==> src/rtl/qcv_load_store_unit.sv <==
`timescale 1ns/1ps
`default_nettype none
// ============================================================================
// Module   : qcv_load_store_unit
// Brief    : qcv load/store unit. Single-request req/gnt/rvalid data-memory
//            master with byte enables, lane rotation and load extension.
//            Define QCV_LSU_MISALIGNED_EN to split word-crossing accesses into
//            two bus transactions; otherwise they complete with an error.
// Revision : 1.0 - initial release
// ============================================================================
module qcv_load_store_unit (
    input  logic        clk_i,
    input  logic        rst_ni,

    input  logic        lsu_req_i,
    input  logic        lsu_we_i,
    input  logic [1:0]  lsu_type_i,
    input  logic        lsu_sign_ext_i,
    input  logic [31:0] lsu_wdata_i,
    input  logic [31:0] adder_result_ex_i,

    output logic        busy_o,
    output logic        lsu_resp_valid_o,
    output logic [31:0] lsu_rdata_o,
    output logic        load_err_o,
    output logic        store_err_o,
    output logic [31:0] addr_last_o,

    output logic        data_req_o,
    input  logic        data_gnt_i,
    output logic [31:0] data_addr_o,
    output logic        data_we_o,
    output logic [3:0]  data_be_o,
    output logic [31:0] data_wdata_o,
    input  logic        data_rvalid_i,
    input  logic [31:0] data_rdata_i,
    input  logic        data_err_i
);

    typedef enum logic [2:0] {
        IDLE          = 3'd0,
        WAIT_GNT      = 3'd1,
        WAIT_RVALID   = 3'd2
`ifdef QCV_LSU_MISALIGNED_EN
        ,
        WAIT_GNT_2    = 3'd3,
        WAIT_RVALID_2 = 3'd4
`endif
    } state_t;

    state_t      r_state;
    state_t      w_state_nx;

    logic [31:0] r_addr;
    logic [1:0]  r_type;
    logic        r_we;
    logic        r_sign_ext;
    logic [31:0] r_wdata;
`ifdef QCV_LSU_MISALIGNED_EN
    logic [31:0] r_rdata_lo;
    logic        r_err;
`endif

    logic [1:0]  w_off;
    logic [7:0]  w_size_mask;
    logic [7:0]  w_be_span;
    logic        w_split;
    logic [31:0] w_addr_lo;
    logic [31:0] w_addr_hi;
    logic [31:0] w_wdata_rot;
    logic [31:0] w_rd_lo;
    logic [31:0] w_rdata_al;
    logic [31:0] w_rdata_ext;
    logic        w_second;
    logic        w_err;
    logic        w_req;
    logic        w_resp;

    // ------------------------------------------------------------------------
    // Access geometry from the captured request
    // ------------------------------------------------------------------------
    assign w_off = r_addr[1:0];

    always_comb begin
        w_size_mask = 8'b0000_1111;
        case (r_type)
            2'b01:   w_size_mask = 8'b0000_0011;
            2'b10:   w_size_mask = 8'b0000_0001;
            default: w_size_mask = 8'b0000_1111;
        endcase
    end

    // Lower nibble covers the first word, upper nibble spills into the next.
    assign w_be_span = w_size_mask << w_off;
    assign w_split   = |w_be_span[7:4];
    assign w_addr_lo = {r_addr[31:2], 2'b00};
    assign w_addr_hi = w_addr_lo + 32'd4;

    // Store data rotated left into its byte lanes; the same word serves both
    // halves of a split access.
    always_comb begin
        w_wdata_rot = lsu_wdata_i;
        case (adder_result_ex_i[1:0])
            2'd1:    w_wdata_rot = {lsu_wdata_i[23:0], lsu_wdata_i[31:24]};
            2'd2:    w_wdata_rot = {lsu_wdata_i[15:0], lsu_wdata_i[31:16]};
            2'd3:    w_wdata_rot = {lsu_wdata_i[7:0],  lsu_wdata_i[31:8]};
            default: w_wdata_rot = lsu_wdata_i;
        endcase
    end

    // ------------------------------------------------------------------------
    // Load data: rotate right and merge the two parts, then extend
    // ------------------------------------------------------------------------
`ifdef QCV_LSU_MISALIGNED_EN
    assign w_rd_lo = (r_state == WAIT_RVALID_2) ? r_rdata_lo : data_rdata_i;
`else
    assign w_rd_lo = data_rdata_i;
`endif

    always_comb begin
        w_rdata_al = w_rd_lo;
        case (w_off)
            2'd1:    w_rdata_al = {data_rdata_i[7:0],  w_rd_lo[31:8]};
            2'd2:    w_rdata_al = {data_rdata_i[15:0], w_rd_lo[31:16]};
            2'd3:    w_rdata_al = {data_rdata_i[23:0], w_rd_lo[31:24]};
            default: w_rdata_al = w_rd_lo;
        endcase
    end

    always_comb begin
        w_rdata_ext = w_rdata_al;
        case (r_type)
            2'b01:   w_rdata_ext = {{16{r_sign_ext & w_rdata_al[15]}}, w_rdata_al[15:0]};
            2'b10:   w_rdata_ext = {{24{r_sign_ext & w_rdata_al[7]}},  w_rdata_al[7:0]};
            default: w_rdata_ext = w_rdata_al;
        endcase
    end

    // ------------------------------------------------------------------------
    // FSM: state register
    // ------------------------------------------------------------------------
    always_ff @(posedge clk_i or negedge rst_ni) begin
        if (!rst_ni) begin
            r_state    <= IDLE;
            r_addr     <= '0;
            r_type     <= '0;
            r_we       <= 1'b0;
            r_sign_ext <= 1'b0;
            r_wdata    <= '0;
`ifdef QCV_LSU_MISALIGNED_EN
            r_rdata_lo <= '0;
            r_err      <= 1'b0;
`endif
        end else begin
            r_state <= w_state_nx;
            if (r_state == IDLE && lsu_req_i) begin
                r_addr     <= adder_result_ex_i;
                r_type     <= lsu_type_i;
                r_we       <= lsu_we_i;
                r_sign_ext <= lsu_sign_ext_i;
                r_wdata    <= w_wdata_rot;
            end
`ifdef QCV_LSU_MISALIGNED_EN
            if (r_state == WAIT_RVALID && data_rvalid_i) begin
                r_rdata_lo <= data_rdata_i;
                r_err      <= data_err_i;
            end
`endif
        end
    end

    // ------------------------------------------------------------------------
    // FSM: next state and handshake outputs
    // ------------------------------------------------------------------------
    always_comb begin
        w_state_nx = r_state;
        w_req      = 1'b0;
        w_resp     = 1'b0;
        w_second   = 1'b0;
        w_err      = 1'b0;
        case (r_state)
            IDLE: begin
                if (lsu_req_i) begin
                    w_state_nx = WAIT_GNT;
                end
            end
            WAIT_GNT: begin
`ifdef QCV_LSU_MISALIGNED_EN
                w_req = 1'b1;
                if (data_gnt_i) begin
                    w_state_nx = WAIT_RVALID;
                end
`else
                // Boundary-crossing access is refused without touching the bus.
                if (w_split) begin
                    w_resp     = 1'b1;
                    w_err      = 1'b1;
                    w_state_nx = IDLE;
                end else begin
                    w_req = 1'b1;
                    if (data_gnt_i) begin
                        w_state_nx = WAIT_RVALID;
                    end
                end
`endif
            end
            WAIT_RVALID: begin
                if (data_rvalid_i) begin
`ifdef QCV_LSU_MISALIGNED_EN
                    if (w_split) begin
                        w_state_nx = WAIT_GNT_2;
                    end else begin
                        w_resp     = 1'b1;
                        w_err      = data_err_i;
                        w_state_nx = IDLE;
                    end
`else
                    w_resp     = 1'b1;
                    w_err      = data_err_i;
                    w_state_nx = IDLE;
`endif
                end
            end
`ifdef QCV_LSU_MISALIGNED_EN
            WAIT_GNT_2: begin
                w_req    = 1'b1;
                w_second = 1'b1;
                if (data_gnt_i) begin
                    w_state_nx = WAIT_RVALID_2;
                end
            end
            WAIT_RVALID_2: begin
                w_second = 1'b1;
                if (data_rvalid_i) begin
                    w_resp     = 1'b1;
                    w_err      = r_err | data_err_i;
                    w_state_nx = IDLE;
                end
            end
`endif
            default: begin
                w_state_nx = IDLE;
            end
        endcase
    end

    // ------------------------------------------------------------------------
    // Output drive; bus fields are zero whenever no request is outstanding
    // ------------------------------------------------------------------------
    assign busy_o           = (r_state != IDLE);
    assign addr_last_o      = r_addr;
    assign lsu_resp_valid_o = w_resp;
    assign lsu_rdata_o      = (w_resp && !r_we) ? w_rdata_ext : 32'd0;
    assign load_err_o       = w_resp & w_err & ~r_we;
    assign store_err_o      = w_resp & w_err & r_we;

    assign data_req_o   = w_req;
    assign data_addr_o  = w_req ? (w_second ? w_addr_hi : w_addr_lo) : 32'd0;
    assign data_be_o    = w_req ? (w_second ? w_be_span[7:4] : w_be_span[3:0]) : 4'd0;
    assign data_we_o    = w_req & r_we;
    assign data_wdata_o = w_req ? r_wdata : 32'd0;

endmodule
`default_nettype wire

==> config.mk <==
export PLATFORM = ihp-sg13g2
export DESIGN_NAME = qcv_load_store_unit
export DESIGN_NICKNAME = d
export VERILOG_FILES = /design/src/rtl/qcv_load_store_unit.sv
export SDC_FILE = /design/constraint.sdc
export NUM_CORES = 1
export LEC_CHECK = 0
export ABC_AREA = 1
export BUFFER_PORTS_ARGS = -buffer_cell sg13g2_buf_2
export CORE_MARGIN = 17
export CORE_UTILIZATION = 30
export DETAILED_ROUTE_END_ITERATION = 16
export PLACE_DENSITY = 0.67
export SYNTH_ARGS = -nofsm -noshare
export SYNTH_HDL_FRONTEND = slang
export SYNTH_SLANG_ARGS = --single-unit
==> constraint.sdc <==
create_clock -name clk_i -period 0.89 [get_ports clk_i]
set_input_delay 0.0445 -clock clk_i [delete_from_list [all_inputs] [get_ports clk_i]]
set_output_delay 0.0445 -clock clk_i [all_outputs]
set_load 0.01 [all_outputs]
# Word level (Yosys, flattened, before mapping)
# Cells that the tools add are included.
# word_totals
output_inout_bits	138
register_bits	71
word_cells	54
inputBits	106
# op_classes
n_mux	20
n_bitwise	7
n_shift	1
n_eq_ne	13
reduce_logical	7
# op_table
operator	count
$pmux W32 S3	2
$mux W32	3
$pmux W32 S2	1
$mux W3	4
$eq A2 B2 Y1 const B	5
$pmux W3 S3	1
$pmux W4 S2	1
$shl A8 B2 Y8	1
$and A1 B1 Y1	6
$eq A2 B1 Y1 const B	3
$mux W1	5
$mux W4	1
$ne A2 B2 Y1 const B	2
$pmux W1 S2	2
$reduce_or A4 Y1	1
$eq A3 B1 Y1 const B	1
$eq A3 B2 Y1 const B	1
$logic_not A3 Y1	1
$ne A3 B3 Y1 const B	1
$reduce_and A3 Y1	1
$reduce_bool A3 Y1	1
$logic_and A1 B1 Y1	2
$logic_not A1 Y1	1
$not A1 Y1	1

# Logic depth before layout (Yosys ltp)
# Gate-level depths: netlist of run 1.
# logic_depth
ltp_word	8
mapped_depth	11
mapped_depth_nobuf	9

# Worst setup path before layout of run 1
# OpenSTA, ideal clock, no wires.
# synth_path
kind	register -> output
start	register r_addr[1], in the netlist addr_last_o[1]
end	output lsu_rdata_o[16]
path_buffers	3
t_required_ps	845
path_stages_with_launch	10
t_arrival_ps	996
setup_slack_ps	-150
cell_sequence	dfrbpq_1 > buf_8 > nor2_2 > buf_8 > nor2_2 > nand3_1 > nand2_2 > nand2_2 > buf_8 > a21oi_1
# synth_via
elab_chain_len	6
elab_cells_between_ends	13
cone_classes	3 x eq/ne; 1 x shift; 5 x mux; 2 x bitwise; 2 x reduce/logical
# synth_lines
element	line_no	rtl
start, declared	54	logic [31:0] r_addr;
start signal, assigned	157	r_addr <= adder_result_ex_i;
$shl A8 B2 Y8	94	assign w_be_span = w_size_mask << w_off;
$reduce_or A4 Y1	95	assign w_split = |w_be_span[7:4];
$mux W1	195	if (w_split) begin
$pmux W1 S2	181	case (r_state)
net lsu_resp_valid_o	23	output logic lsu_resp_valid_o,
$logic_and A1 B1 Y1	253	assign lsu_rdata_o = (w_resp && !r_we) ? w_rdata_ext : 32'd0;
$mux W32	253	
end, declared	24	output logic [31:0] lsu_rdata_o,
# The timed path passes the listed nets, and every way through them passes these cells.

# Final worst setup path of run 1
# layout_path
start	register r_addr[0], in the netlist addr_last_o[0]
end	output lsu_rdata_o[20]
# layout_via
elab_chain_len	6
elab_cells_between_ends	13
cone_classes	3 x eq/ne; 1 x shift; 5 x mux; 2 x bitwise; 2 x reduce/logical
# layout_lines
element	line_no
$shl A8 B2 Y8	94
$reduce_or A4 Y1	95
$mux W1	195
$pmux W1 S2	181
$logic_and A1 B1 Y1	253
$mux W32 *	253
# Every way passes the cells marked *; elsewhere a longest branch is shown, timed or not.

==> results of run 1 <==
-- flip-flops by register name (all words and copies together), names as in the netlist --
name and flops:
addr_last_o 32, r_wdata 32, r_state 2, r_type 2, r_sign_ext 1, r_we 1
-- layout make-up --
class | instances | area (sq um) | share of cell area [%]
inverter | 43 | 248.6 | 1.580
tie | 2 | 14.52 | 0.09225
timing repair buffer | 473 | 6129 | 38.95
clock inverter | 10 | 54.43 | 0.3459
clock buffer | 17 | 749.3 | 4.762
sequential | 70 | 3435 | 21.83
multi-input combinational | 463 | 5104 | 32.44
-- per-stage QoR --
stage	setup TNS [ps]	power (mW)	util, %	hold slack [ps]
6_report	-44360	24.29	55.52	24.02
5_1_grt	-57130	25.46	55.52	16.34
4_1_cts	-39860	22.29	51.37	8.866
3_5_place_dp	-15640	16.81	43.81	210.6
3_3_place_gp	-14030	16.70	43.78	205.1
2_1_floorplan	-2978	12.50	-	126.4
-- routing by layer --
| layer | part of all wire (%) | global-route usage, % | up-vias |
|---|---|---|---|
| Metal2 | 53 | 21.85 | 2813 |
| Metal5 | 0.017 | 0 | - |
| Metal3 | 44 | 14.29 | 181 |
| Metal4 | 3.4 | 0.3173 | 2 |
| Metal1 | - | - | 3137 |
-- layout by cell type, fill, tap and decap left out, drive strengths merged --
| cell | count |
|---|---|
| a21oi | 73 |
| a221oi | 2 |
| a22oi | 117 |
| and2 | 3 |
| and3 | 1 |
| buf | 451 |
| dfrbpq | 70 |
| dlygate4sd3 | 39 |
| inv | 53 |
| mux2 | 31 |
| nand2 | 91 |
| nand2b | 31 |
| nand3 | 7 |
| nand3b | 2 |
| nor2 | 59 |
| nor2b | 40 |
| nor3 | 1 |
| o21ai | 5 |
| tielo | 2 |
-- timing repair --
item                       in CTS  in global routing
hold endpoints to repair       39                  0
pin swaps                       7                  5
gates resized for setup        83                105
setup buffers                  19                 20
setup endpoints to repair     163                168
hold buffers                   39                  0
-- cells by family after synthesis --
| family | synth area share (%) |
|---|---|
| compound gates | 23.26 |
| other cells | 0.08281 |
| flops | 39.13 |
| mux | 6.417 |
| simple gates | 21.88 |
| buf+inv | 9.233 |
-- worst max-delay path: cells and delay by family (launching register included) --
family          cells  cell delay [ps]
compound gates      1               60
buf+inv             3              300
flops               1              230
simple gates        5              450
-- power breakdown --
part | switching [mW] | internal [mW]
Clock | 1.16 | 2.72
Sequential | 0.736 | 6.33
Combinational | 5.83 | 7.52
Total | 7.73 | 16.6
-- synth_stat cells --
library cell / number
buf_2: 9
nor2b_2: 2
and3_1: 1
and2_1: 3
dfrbpq_1: 70
a21oi_2: 6
a221oi_1: 2
nand3_1: 7
nor2_1: 53
nor2b_1: 38
mux2_1: 31
nand2_1: 86
buf_8: 9
buf_1: 34
nor3_1: 1
o21ai_1: 5
nand3b_1: 2
nor2_2: 6
buf_4: 2
a21oi_1: 67
nand2_2: 5
tielo: 1
nand2b_1: 31
inv_2: 3
inv_1: 40
a22oi_1: 117
-- final timing paths --
kind / from / end / slack, ps
max in group asynchronous: rst_ni / r_wdata[16] / 190
worst max-delay path: addr_last_o[0] / lsu_rdata_o[20] / -500
min in group asynchronous: rst_ni / addr_last_o[4] / 340
worst max register to register: addr_last_o[0] / r_state[1] / -200
worst min register to register: r_wdata[20] / r_wdata[20] / 290
worst min-delay path: lsu_wdata_i[19] / r_wdata[3] / 20
==> qor.csv, run 1 <==
stage,metric,value,unit
min_path,holdPathStages,3,
routing,drc_errors,0,
final_layout,final_area,15730,sq um
worst_setup_path,cp_cell_sequence,"nor2_2, nor2_2, nand3_1, nand2_2, nand2_2, buf_8, buf_4, a21oi_2, buf_2",
worst_setup_path,max_stage_delay,230,ps
synthesis,yosysSeqAreaShare,39.13,%
global_route,grt_use_total,8.904,%
routing,drt-total-wl,29860,microns
placement,dp_worst_setup_slack,-222.4,ps
synthesis,synth_area_leaders,"dfrbpq_1 39%, a22oi_1 14%, nand2_1 7.1%",
routing,wl_metal4,1010,microns
timing,fin_crit_sh,155.6,%
pwr,cellPowerDensity,1544,nW/um^2
status,violations,"fanout limit, setup timing",
die,initial_core_util,30.94,%
die,design.die.area,42010,sq um
synthesis,yosysWarnings,1,
routing,vias,6133,
final_layout,n_antenna_cell,0,
timing,fmax,722.0,MHz
clocking,numClockSinks,70,
die,fp-row-count,44,
clocking,htreeDepth,4,
routing,drt_first_pass_iters,4,
synthesis,yosysUniqueCellTypes,26,
job,maxCapViolCount,0,
placement,placed_cells,977,
timing,hold_violations,0,
clocking,cts_tree,built,
placement,port_buffers,241,
clocking,cts_buffers,17,
worst_setup_path,arrival,1340,ps
timing,grt_setup_unrepaired,yes,
die,core-area,28340,sq um
placement,hpwlAfterDp,22950,microns
synthesis,syn_area,8769,sq um
worst_setup_path,crit_fanout,7,
clocking,clk_latency,290,ps
timing,tightest_slew,197.6,ps
clocking,cts_root_buffer,buf_8,
die,dieHeight,205.0,microns
synthesis,syn_avg_cell_area,13.90,sq um
synthesis,synth_top_area_share,39.13,%
die,die_x,205.0,microns
timing,maxSlewViolCount,0,
die,io_pins,244,
timing,fanout_violations,1,
worst_setup_path,worstSetupEndpointType,output port,
synthesis,ys_seq_elements,70,
status,outcome,"complete, but fails checks",
routing,wl_metal2,15820,microns
clocking,clk_pin_slew,30,ps
global_route,antenna_found_initial,0,
pwr,ir_drop,38.45,mV
min_path,hp-class,input pin to flop,
global_route,grt_pass1_wl,42880,microns
synthesis,synthCells,631,
routing,via_per_inst,5.689,
worst_setup_path,cpMaxStageDelayCell,dfrbpq_2,
placement,gp_congestion,0.5838,
routing,ant_nets,0,
global_route,grt_max_degree,17,
placement,place_area,12420,sq um
routing,metal3_length,13020,microns
worst_setup_path,rr_worst_depth,10,
global_route,grt_pass1_vias,6145,
final_layout,drive_gt1_share,48.52,%
timing,relSlewSlack,92.12,%
timing,period_minus_slack,1385,ps
timing,finClkSkew,5.968,ps
routing,wire_per_inst,27.70,microns
worst_setup_path,path_class,flop to output port,
global_route,gr-total-overflow,0,
worst_setup_path,critPathRequiredTime,850,ps
timing,finalSetupViolCount,156,
final_layout,syn_to_final_growth,79.43,%
die,taps,0,
final_layout,nets,1176,
final_layout,fillers,1549,
final_layout,fin_cells,1078,
clocking,cts_buffer_depth,2,
worst_setup_path,cp-start-kind,flop,
timing,worst_slack,-495.1,ps
synthesis,synth_top_area_cell,dfrbpq_1,
routing,drtIter0Drc,456,
pwr,leakagePower,953.0,nW
Note: power is estimated with default switching activity, not from simulation.
==> run 2, diff against run 1 <==
--- a/config.mk
+++ b/config.mk
@@ -5,12 +5,15 @@
 export SDC_FILE = /design/constraint.sdc
 export NUM_CORES = 1
 export LEC_CHECK = 0
-export ABC_AREA = 1
+export ABC_AREA = 0
 export BUFFER_PORTS_ARGS = -buffer_cell sg13g2_buf_2
+export CELL_PAD_IN_SITES_DETAIL_PLACEMENT = 0
+export CELL_PAD_IN_SITES_GLOBAL_PLACEMENT = 1
 export CORE_MARGIN = 17
 export CORE_UTILIZATION = 30
+export CTS_CLUSTER_SIZE = 8
 export DETAILED_ROUTE_END_ITERATION = 16
-export PLACE_DENSITY = 0.67
+export PLACE_DENSITY = 0.79
 export SYNTH_ARGS = -nofsm -noshare
 export SYNTH_HDL_FRONTEND = slang
 export SYNTH_SLANG_ARGS = --single-unit
==> run 2 against run 1 <==
The flow still finishes with violations (fanout limit, setup timing). Sequential share of layout area grew 1.3 points. Power down 3.0%. First-iteration DRC count is 52% lower. Register-to-register slack lost 20 ps. Area after synthesis grew 4.3%. Die area rose by 3.6%. Synthesized cell count down 29%.
==> qor.csv, run 2 <==
stage,metric,value,unit,change
final_layout,nets,949,,was 1176
pwr,cellPowerDensity,1583,nW/um^2,was 1544 nW/um^2
final_layout,n_antenna_cell,0,,unchanged
final_layout,fin_util,50.21,%,was 55.52%
status,violations,"fanout limit, setup timing",,unchanged
synthesis,synth.most_common_cell,mux2_1,,was a22oi_1
clocking,numClockSinks,70,,unchanged
final_layout,fin_cells,856,,was 1078
worst_setup_path,r2r-end,addr_last_o[10],,was r_state[1]
synthesis,synthXorXnorAreaFrac,0,%,unchanged
pwr,pwr-share-comb,53.0,%,was 55.0%
worst_setup_path,reg2reg_from,r_state[1],,was addr_last_o[0]
worst_setup_path,path_class,flop to output port,,unchanged
job,maxCapViolCount,0,,unchanged
timing,setup-tns-final,-68890,ps,was -44360 ps
timing,finalSetupViolCount,174,,was 156
worst_setup_path,worstSetupEndpointType,output port,,unchanged
timing,fin_hold_ws,75.57,ps,was 24.02 ps
synthesis,ys_seq_elements,70,,unchanged
pwr,switching_share,28.26,%,was 31.82%
synthesis,synth_comb_area_leader,multiplexers,,was compound AO/OA/AOI/OAI gates
final_layout,final_common_cell,buf_2,,unchanged
synthesis,syn_area,9143,sq um,was 8769 sq um
clocking,cts_buffers,17,,unchanged
die,fp-row-count,45,,was 44
timing,fin_crit_sh,166.2,%,was 155.6%
worst_setup_path,arrival,1430,ps,was 1340 ps
timing,tightest_slew,210.2,ps,was 197.6 ps
placement,gp_congestion,0.5966,,was 0.5838
timing,grt_setup_unrepaired,yes,,unchanged
synthesis,synth_mux_area_share,38.18,%,was 6.417%
status,outcome,"complete, but fails checks",,unchanged
clocking,cts_tree,built,,unchanged
global_route,grt_pass1_vias,5156,,was 6145
routing,drt-total-wl,25980,microns,was 29860 microns
pwr,ir_drop,17.75,mV,was 38.45 mV
synthesis,synthFlopType,dfrbpq_1,,unchanged
die,die_x,208.6,microns,was 205.0 microns
synthesis,synth_area_leaders,"dfrbpq_1 38%, mux2_1 24%, mux4_1 13%",,"was dfrbpq_1 39%, a22oi_1 14%, nand2_1 7.1%"
synthesis,synth_top_area_share,37.51,%,was 39.13%
clocking,cts_root_buffer,buf_8,,unchanged
final_layout,fillers,1612,,was 1549
routing,via_per_inst,5.430,,was 5.689
routing,ant_nets,0,,unchanged
pwr,p_int,16.89,mW,was 16.56 mW
synthesis,yosysSeqAreaShare,37.51,%,was 39.13%
worst_setup_path,critPathRequiredTime,850,ps,about the same
pwr,total_power,23.55,mW,was 24.29 mW
pwr,leakagePower,1089,nW,was 953.0 nW
worst_setup_path,cp_cell_sequence,"nand2b_2, o21ai_1, or2_1, nand2_2, inv_8, buf_16, buf_1, and2_1, buf_2",,"was nor2_2, nor2_2, nand3_1, nand2_2, nand2_2, buf_8, buf_4, a21oi_2, buf_2"
global_route,grt_pass1_wl,37790,microns,was 42880 microns
routing,vias,4648,,was 6133
clocking,htreeDepth,4,,unchanged
worst_setup_path,max_stage_delay,180,ps,was 230 ps
timing,hold_violations,0,,unchanged
timing,fanout_violations,1,,unchanged
timing,finClkSkew,2.624,ps,was 5.968 ps
die,io_pins,244,,unchanged
routing,drtIter0Drc,217,,was 456
worst_setup_path,cp-start-kind,flop,,unchanged
routing,drt_first_pass_iters,4,,unchanged
worst_setup_path,cpMaxStageDelayCell,dfrbpq_2,,unchanged
die,core-area,29640,sq um,was 28340 sq um
die,taps,0,,unchanged
pwr,clkPwrFrac,16.6,%,was 16.0%
synthesis,ys_top_cells_by_count,"123 x mux2_1, 70 x dfrbpq_1, 64 x and2_1",,"was 117 x a22oi_1, 86 x nand2_1, 70 x dfrbpq_1"
synthesis,syn_avg_cell_area,20.50,sq um,was 13.90 sq um
global_route,antenna_found_initial,0,,unchanged
worst_setup_path,reg2reg_slack,-220,ps,was -200 ps
final_layout,syn_to_final_growth,62.75,%,was 79.43%
final_layout,final_area,14880,sq um,was 15730 sq um
timing,relSlewSlack,91.62,%,was 92.12%
routing,wire_per_inst,30.35,microns,was 27.70 microns
placement,placed_cells,771,,was 977
global_route,gr-total-overflow,0,,unchanged
global_route,grt_max_degree,17,,unchanged
placement,hpwlAfterDp,20380,microns,was 22950 microns
clocking,clk_latency,290,ps,about the same
timing,maxSlewViolCount,0,,unchanged
pwr,power_frac_seq,30.4,%,was 29.1%
synthesis,yosysUniqueCellTypes,30,,was 26
die,design.die.area,43500,sq um,was 42010 sq um
placement,place_area,12130,sq um,was 12420 sq um
global_route,grt_use_total,7.673,%,was 8.904%
clocking,cts_buffer_depth,2,,unchanged
final_layout,drive_gt1_share,46.14,%,was 48.52%
timing,period_minus_slack,1479,ps,was 1385 ps
worst_setup_path,crit_fanout,7,,unchanged
synthesis,synth-compound-area-share,3.711,%,was 23.26%
placement,port_buffers,241,,unchanged
placement,dp_worst_setup_slack,-308.1,ps,was -222.4 ps
min_path,hp-class,input pin to async pin,,was input pin to flop
pwr,power_switching,6.655,mW,was 7.728 mW
synthesis,synth_simple_gate_area_share,13.38,%,was 21.88%
synthesis,yosysWarnings,1,,unchanged
synthesis,synthCells,446,,was 631
worst_setup_path,rr_worst_depth,7,,was 10
clocking,clk_pin_slew,30,ps,about the same
final_layout,final_cell_mix,"255 x buf_2, 123 x mux2_1, 65 x dfrbpq_1, 65 x buf_1, 61 x and2_1",,"was 269 x buf_2, 117 x a22oi_1, 91 x buf_1"
die,initial_core_util,30.85,%,was 30.94%
timing,fmax,676.1,MHz,was 722.0 MHz
synthesis,synth_top_area_cell,dfrbpq_1,,unchanged
routing,drc_errors,0,,unchanged
die,dieHeight,208.6,microns,was 205.0 microns
timing,worst_slack,-589.1,ps,was -495.1 ps
[run 2: final cells by class]
class / instances / area (sq um) / area share, %
timing repair buffer: 419 / 5340 / 35.89
inverter: 6 / 48.99 / 0.3292
sequential: 70 / 3438 / 23.11
clock buffer: 22 / 785.6 / 5.280
clock inverter: 10 / 54.43 / 0.3658
tie: 2 / 14.52 / 0.09755
multi-input combinational: 327 / 5198 / 34.93
[run 2: worst max path at each step]
| stage | startpoint | to |
|---|---|---|
| global placement | addr_last_o[0] | lsu_rdata_o[30] |
| finish | r_type[1] | data_addr_o[9] |
| detailed placement | r_type[1] | lsu_rdata_o[12] |
| floorplan | addr_last_o[0] | lsu_rdata_o[20] |
| CTS | addr_last_o[0] | lsu_rdata_o[30] |
| global route | r_type[1] | data_wdata_o[14] |
[run 2: per-layer routing]
metal / GRT usage (%) / wire (microns) / vias up
Metal1: - / - / 2489
Metal2: 19.06 / 14330 / 2121
Metal3: 12.33 / 11450 / 38
Metal4: 0 / 208 / 0
Metal5: 0 / 0 / -
[run 2: cells by family after synthesis]
family / after synthesis
mux: 157
simple gates: 139
flops: 70
buf+inv: 48
compound gates: 31
other cells: 1
[run 2: power by group through the flow]
| stage | logic [mW] | registers (mW) | clock network (mW) |
|---|---|---|---|
| 6_report | 12.5 | 7.16 | 3.91 |
| 4_1_cts | 11.4 | 7.18 | 3.98 |
| 5_1_grt | 13.3 | 7.34 | 4.13 |
| 3_3_place_gp | 9.62 | 7.19 | 0 |
| 2_1_floorplan | 6.46 | 7.08 | 0 |
| 3_5_place_dp | 9.65 | 7.18 | 0 |
[run 2: what timing repair did]
action / in CTS / in global routing
hold buffers: 37 / 0
gates resized for setup: 71 / 55
endpoints found under the hold margin: 36 / 0
endpoints found under the setup margin: 174 / 176
pin swaps: 7 / 10
setup buffers: 15 / 10
[run 2: worst max-delay path: cells and delay by family, from the launching register on]
kind | cells | cell delay [ps]
AOI/OAI and AO/OA | 1 | 160
buffers and inverters | 4 | 340
and+or+nand+nor | 4 | 460
DFF | 1 | 180
==> run 3, diff against run 2 <==
--- a/config.mk
+++ b/config.mk
@@ -14,6 +14,7 @@
 export CTS_CLUSTER_SIZE = 8
 export DETAILED_ROUTE_END_ITERATION = 16
 export PLACE_DENSITY = 0.79
+export REMOVE_ABC_BUFFERS = 1
 export SYNTH_ARGS = -nofsm -noshare
 export SYNTH_HDL_FRONTEND = slang
 export SYNTH_SLANG_ARGS = --single-unit
==> run 3 against run 2 <==
The run still ends with fanout limit, setup timing unresolved. Worst hold slack lost 31 ps. Wire length fell by 3.9%. Critical path depth is the same. Critical endpoint is now lsu_rdata_o[30].
==> qor.csv, run 3 (synthesis results as in run 2) <==
stage,metric,value,unit,change
final_layout,final_common_cell,buf_2,,unchanged
pwr,clkPwrFrac,16.3,%,was 16.6%
pwr,power_switching,6.557,mW,was 6.655 mW
timing,finalSetupViolCount,172,,was 174
timing,worst_slack,-545.7,ps,was -589.1 ps
routing,vias,4652,,was 4648
routing,drtIter0Drc,136,,was 217
timing,setup-tns-final,-59040,ps,was -68890 ps
timing,fanout_violations,1,,unchanged
worst_setup_path,path_class,flop to output port,,unchanged
worst_setup_path,crit_end,lsu_rdata_o[30],,was data_addr_o[9]
worst_setup_path,reg2reg_from,r_state[1],,unchanged
worst_setup_path,worstSetupEndpointType,output port,,unchanged
routing,drc_errors,0,,unchanged
job,maxCapViolCount,0,,unchanged
global_route,gr-total-overflow,0,,unchanged
final_layout,syn_to_final_growth,63.52,%,was 62.75%
final_layout,n_antenna_cell,0,,unchanged
die,design.die.area,43500,sq um,unchanged
clocking,cts_buffer_depth,2,,unchanged
placement,hpwlAfterDp,20030,microns,was 20380 microns
pwr,power_frac_seq,30.3,%,was 30.4%
final_layout,fin_util,50.44,%,was 50.21%
timing,period_minus_slack,1436,ps,was 1479 ps
worst_setup_path,max_stage_delay,200,ps,was 180 ps
global_route,grt_use_total,7.434,%,was 7.673%
global_route,grt_pass1_wl,36830,microns,was 37790 microns
clocking,cts_tree,built,,unchanged
timing,tightest_slew,226.1,ps,was 210.2 ps
timing,maxSlewViolCount,0,,unchanged
timing,fin_crit_sh,161.3,%,was 166.2%
clocking,clk_latency,290,ps,about the same
final_layout,drive_gt1_share,45.50,%,was 46.14%
routing,drt-total-wl,24970,microns,was 25980 microns
final_layout,final_cell_mix,"256 x buf_2, 123 x mux2_1, 66 x buf_1",,"was 255 x buf_2, 123 x mux2_1, 65 x dfrbpq_1, 65 x buf_1, 61 x and2_1"
worst_setup_path,cp-start-kind,flop,,unchanged
clocking,clk_pin_slew,30,ps,about the same
worst_setup_path,cp-startpoint,r_type[1],,unchanged
timing,fmax,696.5,MHz,was 676.1 MHz
die,fp-row-count,45,,unchanged
final_layout,final_area,14950,sq um,was 14880 sq um
clocking,cts_buffers,17,,unchanged
global_route,grt_max_degree,17,,unchanged
placement,place_area,12150,sq um,was 12130 sq um
pwr,cellPowerDensity,1571,nW/um^2,was 1583 nW/um^2
worst_setup_path,critPathBufInv,4,,unchanged
routing,via_per_inst,5.441,,was 5.430
placement,gp_congestion,0.6036,,was 0.5966
global_route,antenna_found_initial,0,,unchanged
pwr,total_power,23.48,mW,was 23.55 mW
pwr,leakagePower,1079,nW,was 1089 nW
worst_setup_path,cp_cell_sequence,"buf_2, nand2b_1, o21ai_1, or3_2, a21o_2, buf_8, buf_8, a21oi_2, buf_2",,"was nand2b_2, o21ai_1, or2_1, nand2_2, inv_8, buf_16, buf_1, and2_1, buf_2"
timing,finClkSkew,1.588,ps,was 2.624 ps
status,violations,"fanout limit, setup timing",,unchanged
worst_setup_path,worstSetupPathDepth,9,,unchanged
clocking,htreeDepth,4,,unchanged
worst_setup_path,crit_fanout,8,,was 7
worst_setup_path,arrival,1390,ps,was 1430 ps
worst_setup_path,crit_family,buffers and inverters,,was simple AND/OR/NAND/NOR gates
routing,ant_nets,0,,unchanged
timing,hold_violations,0,,unchanged
placement,dp_worst_setup_slack,-307.8,ps,was -308.1 ps
global_route,grt_pass1_vias,5239,,was 5156
min_path,hp-class,input pin to async pin,,unchanged
pwr,ir_drop,17.40,mV,was 17.75 mV
final_layout,nets,953,,was 949
worst_setup_path,rr_worst_depth,7,,unchanged
worst_setup_path,critPathRequiredTime,850,ps,about the same
clocking,cts_root_buffer,buf_8,,unchanged
status,outcome,"complete, but fails checks",,unchanged
die,dieHeight,208.6,microns,unchanged
die,io_pins,244,,unchanged
timing,relSlewSlack,90.98,%,was 91.62%
die,die_x,208.6,microns,unchanged
worst_setup_path,reg2reg_slack,-190,ps,was -220 ps
final_layout,fillers,1643,,was 1612
pwr,pwr-share-comb,53.4,%,was 53.0%
final_layout,fin_cells,855,,was 856
pwr,switching_share,27.92,%,was 28.26%
clocking,numClockSinks,70,,unchanged
timing,fin_hold_ws,44.74,ps,was 75.57 ps
routing,drt_first_pass_iters,4,,unchanged
placement,placed_cells,773,,was 771
placement,port_buffers,241,,unchanged
die,initial_core_util,30.85,%,unchanged
die,taps,0,,unchanged
routing,wire_per_inst,29.21,microns,was 30.35 microns
worst_setup_path,r2r-end,r_wdata[17],,was addr_last_o[10]
pwr,p_int,16.93,mW,was 16.89 mW
die,core-area,29640,sq um,unchanged
worst_setup_path,cpMaxStageDelayCell,or3_2,,was dfrbpq_2
timing,grt_setup_unrepaired,yes,,unchanged
[run 3: cell count changes in the layout (fill, tap and decap cells not counted), moves of 2 or more]
cell / before / now
and2_1: 61 / 63
buf_16: 38 / 44
buf_8: 38 / 30
and2_2: 3 / 1
[run 3: how the worst min path moves through the flow]
stage / start / end / slack (ps) / cells after the start
3_5_place_dp: data_gnt_i / r_state[1] / 230 / 3
5_1_grt: rst_ni / addr_last_o[16] / 40 / 1
2_1_floorplan: rst_ni / addr_last_o[0] / 140 / 0
3_3_place_gp: data_gnt_i / r_state[1] / 230 / 3
6_report: rst_ni / addr_last_o[16] / 40 / 1
4_1_cts: rst_ni / addr_last_o[16] / 30 / 1
[run 3: per-layer routing]
layer / global-route usage (%) / wire (microns) / share of wire [%] / up-vias
Metal1: - / - / - / 2488
Metal2: 16.21 / 12230 / 49 / 2125
Metal3: 13.68 / 12600 / 50 / 37
Metal4: 0.04088 / 128 / 0.51 / 2
Metal5: 0 / 12 / 0.048 / -
[run 3: final cells by class]
class                      count  area (sq um)  area share, %
timing repair buffer         423          5461          36.53
multi-input combinational    327          5184          34.67
sequential                    70          3438          23.00
clock buffer                  17         749.3          5.012
clock inverter                10         54.43         0.3641
inverter                       6         48.99         0.3277
tie                            2         14.52        0.09709
[run 3: timing repair]
item	4_1_cts	5_1_grt
gates resized for setup	82	46
endpoints found under the hold margin	36	0
setup buffers	15	10
hold buffers	37	0
pin swaps	11	14
endpoints found under the setup margin	170	176
[run 3: power groups by stage]
stage / Clock, mW / Sequential (mW) / Combinational, mW
after floorplan: 0 / 7.27 / 5.02
after global placement: 0 / 7.13 / 9.74
after detailed placement: 0 / 7.13 / 9.77
after CTS: 3.91 / 7.13 / 11.6
after global routing: 4.03 / 7.28 / 13.4
final: 3.84 / 7.11 / 12.5
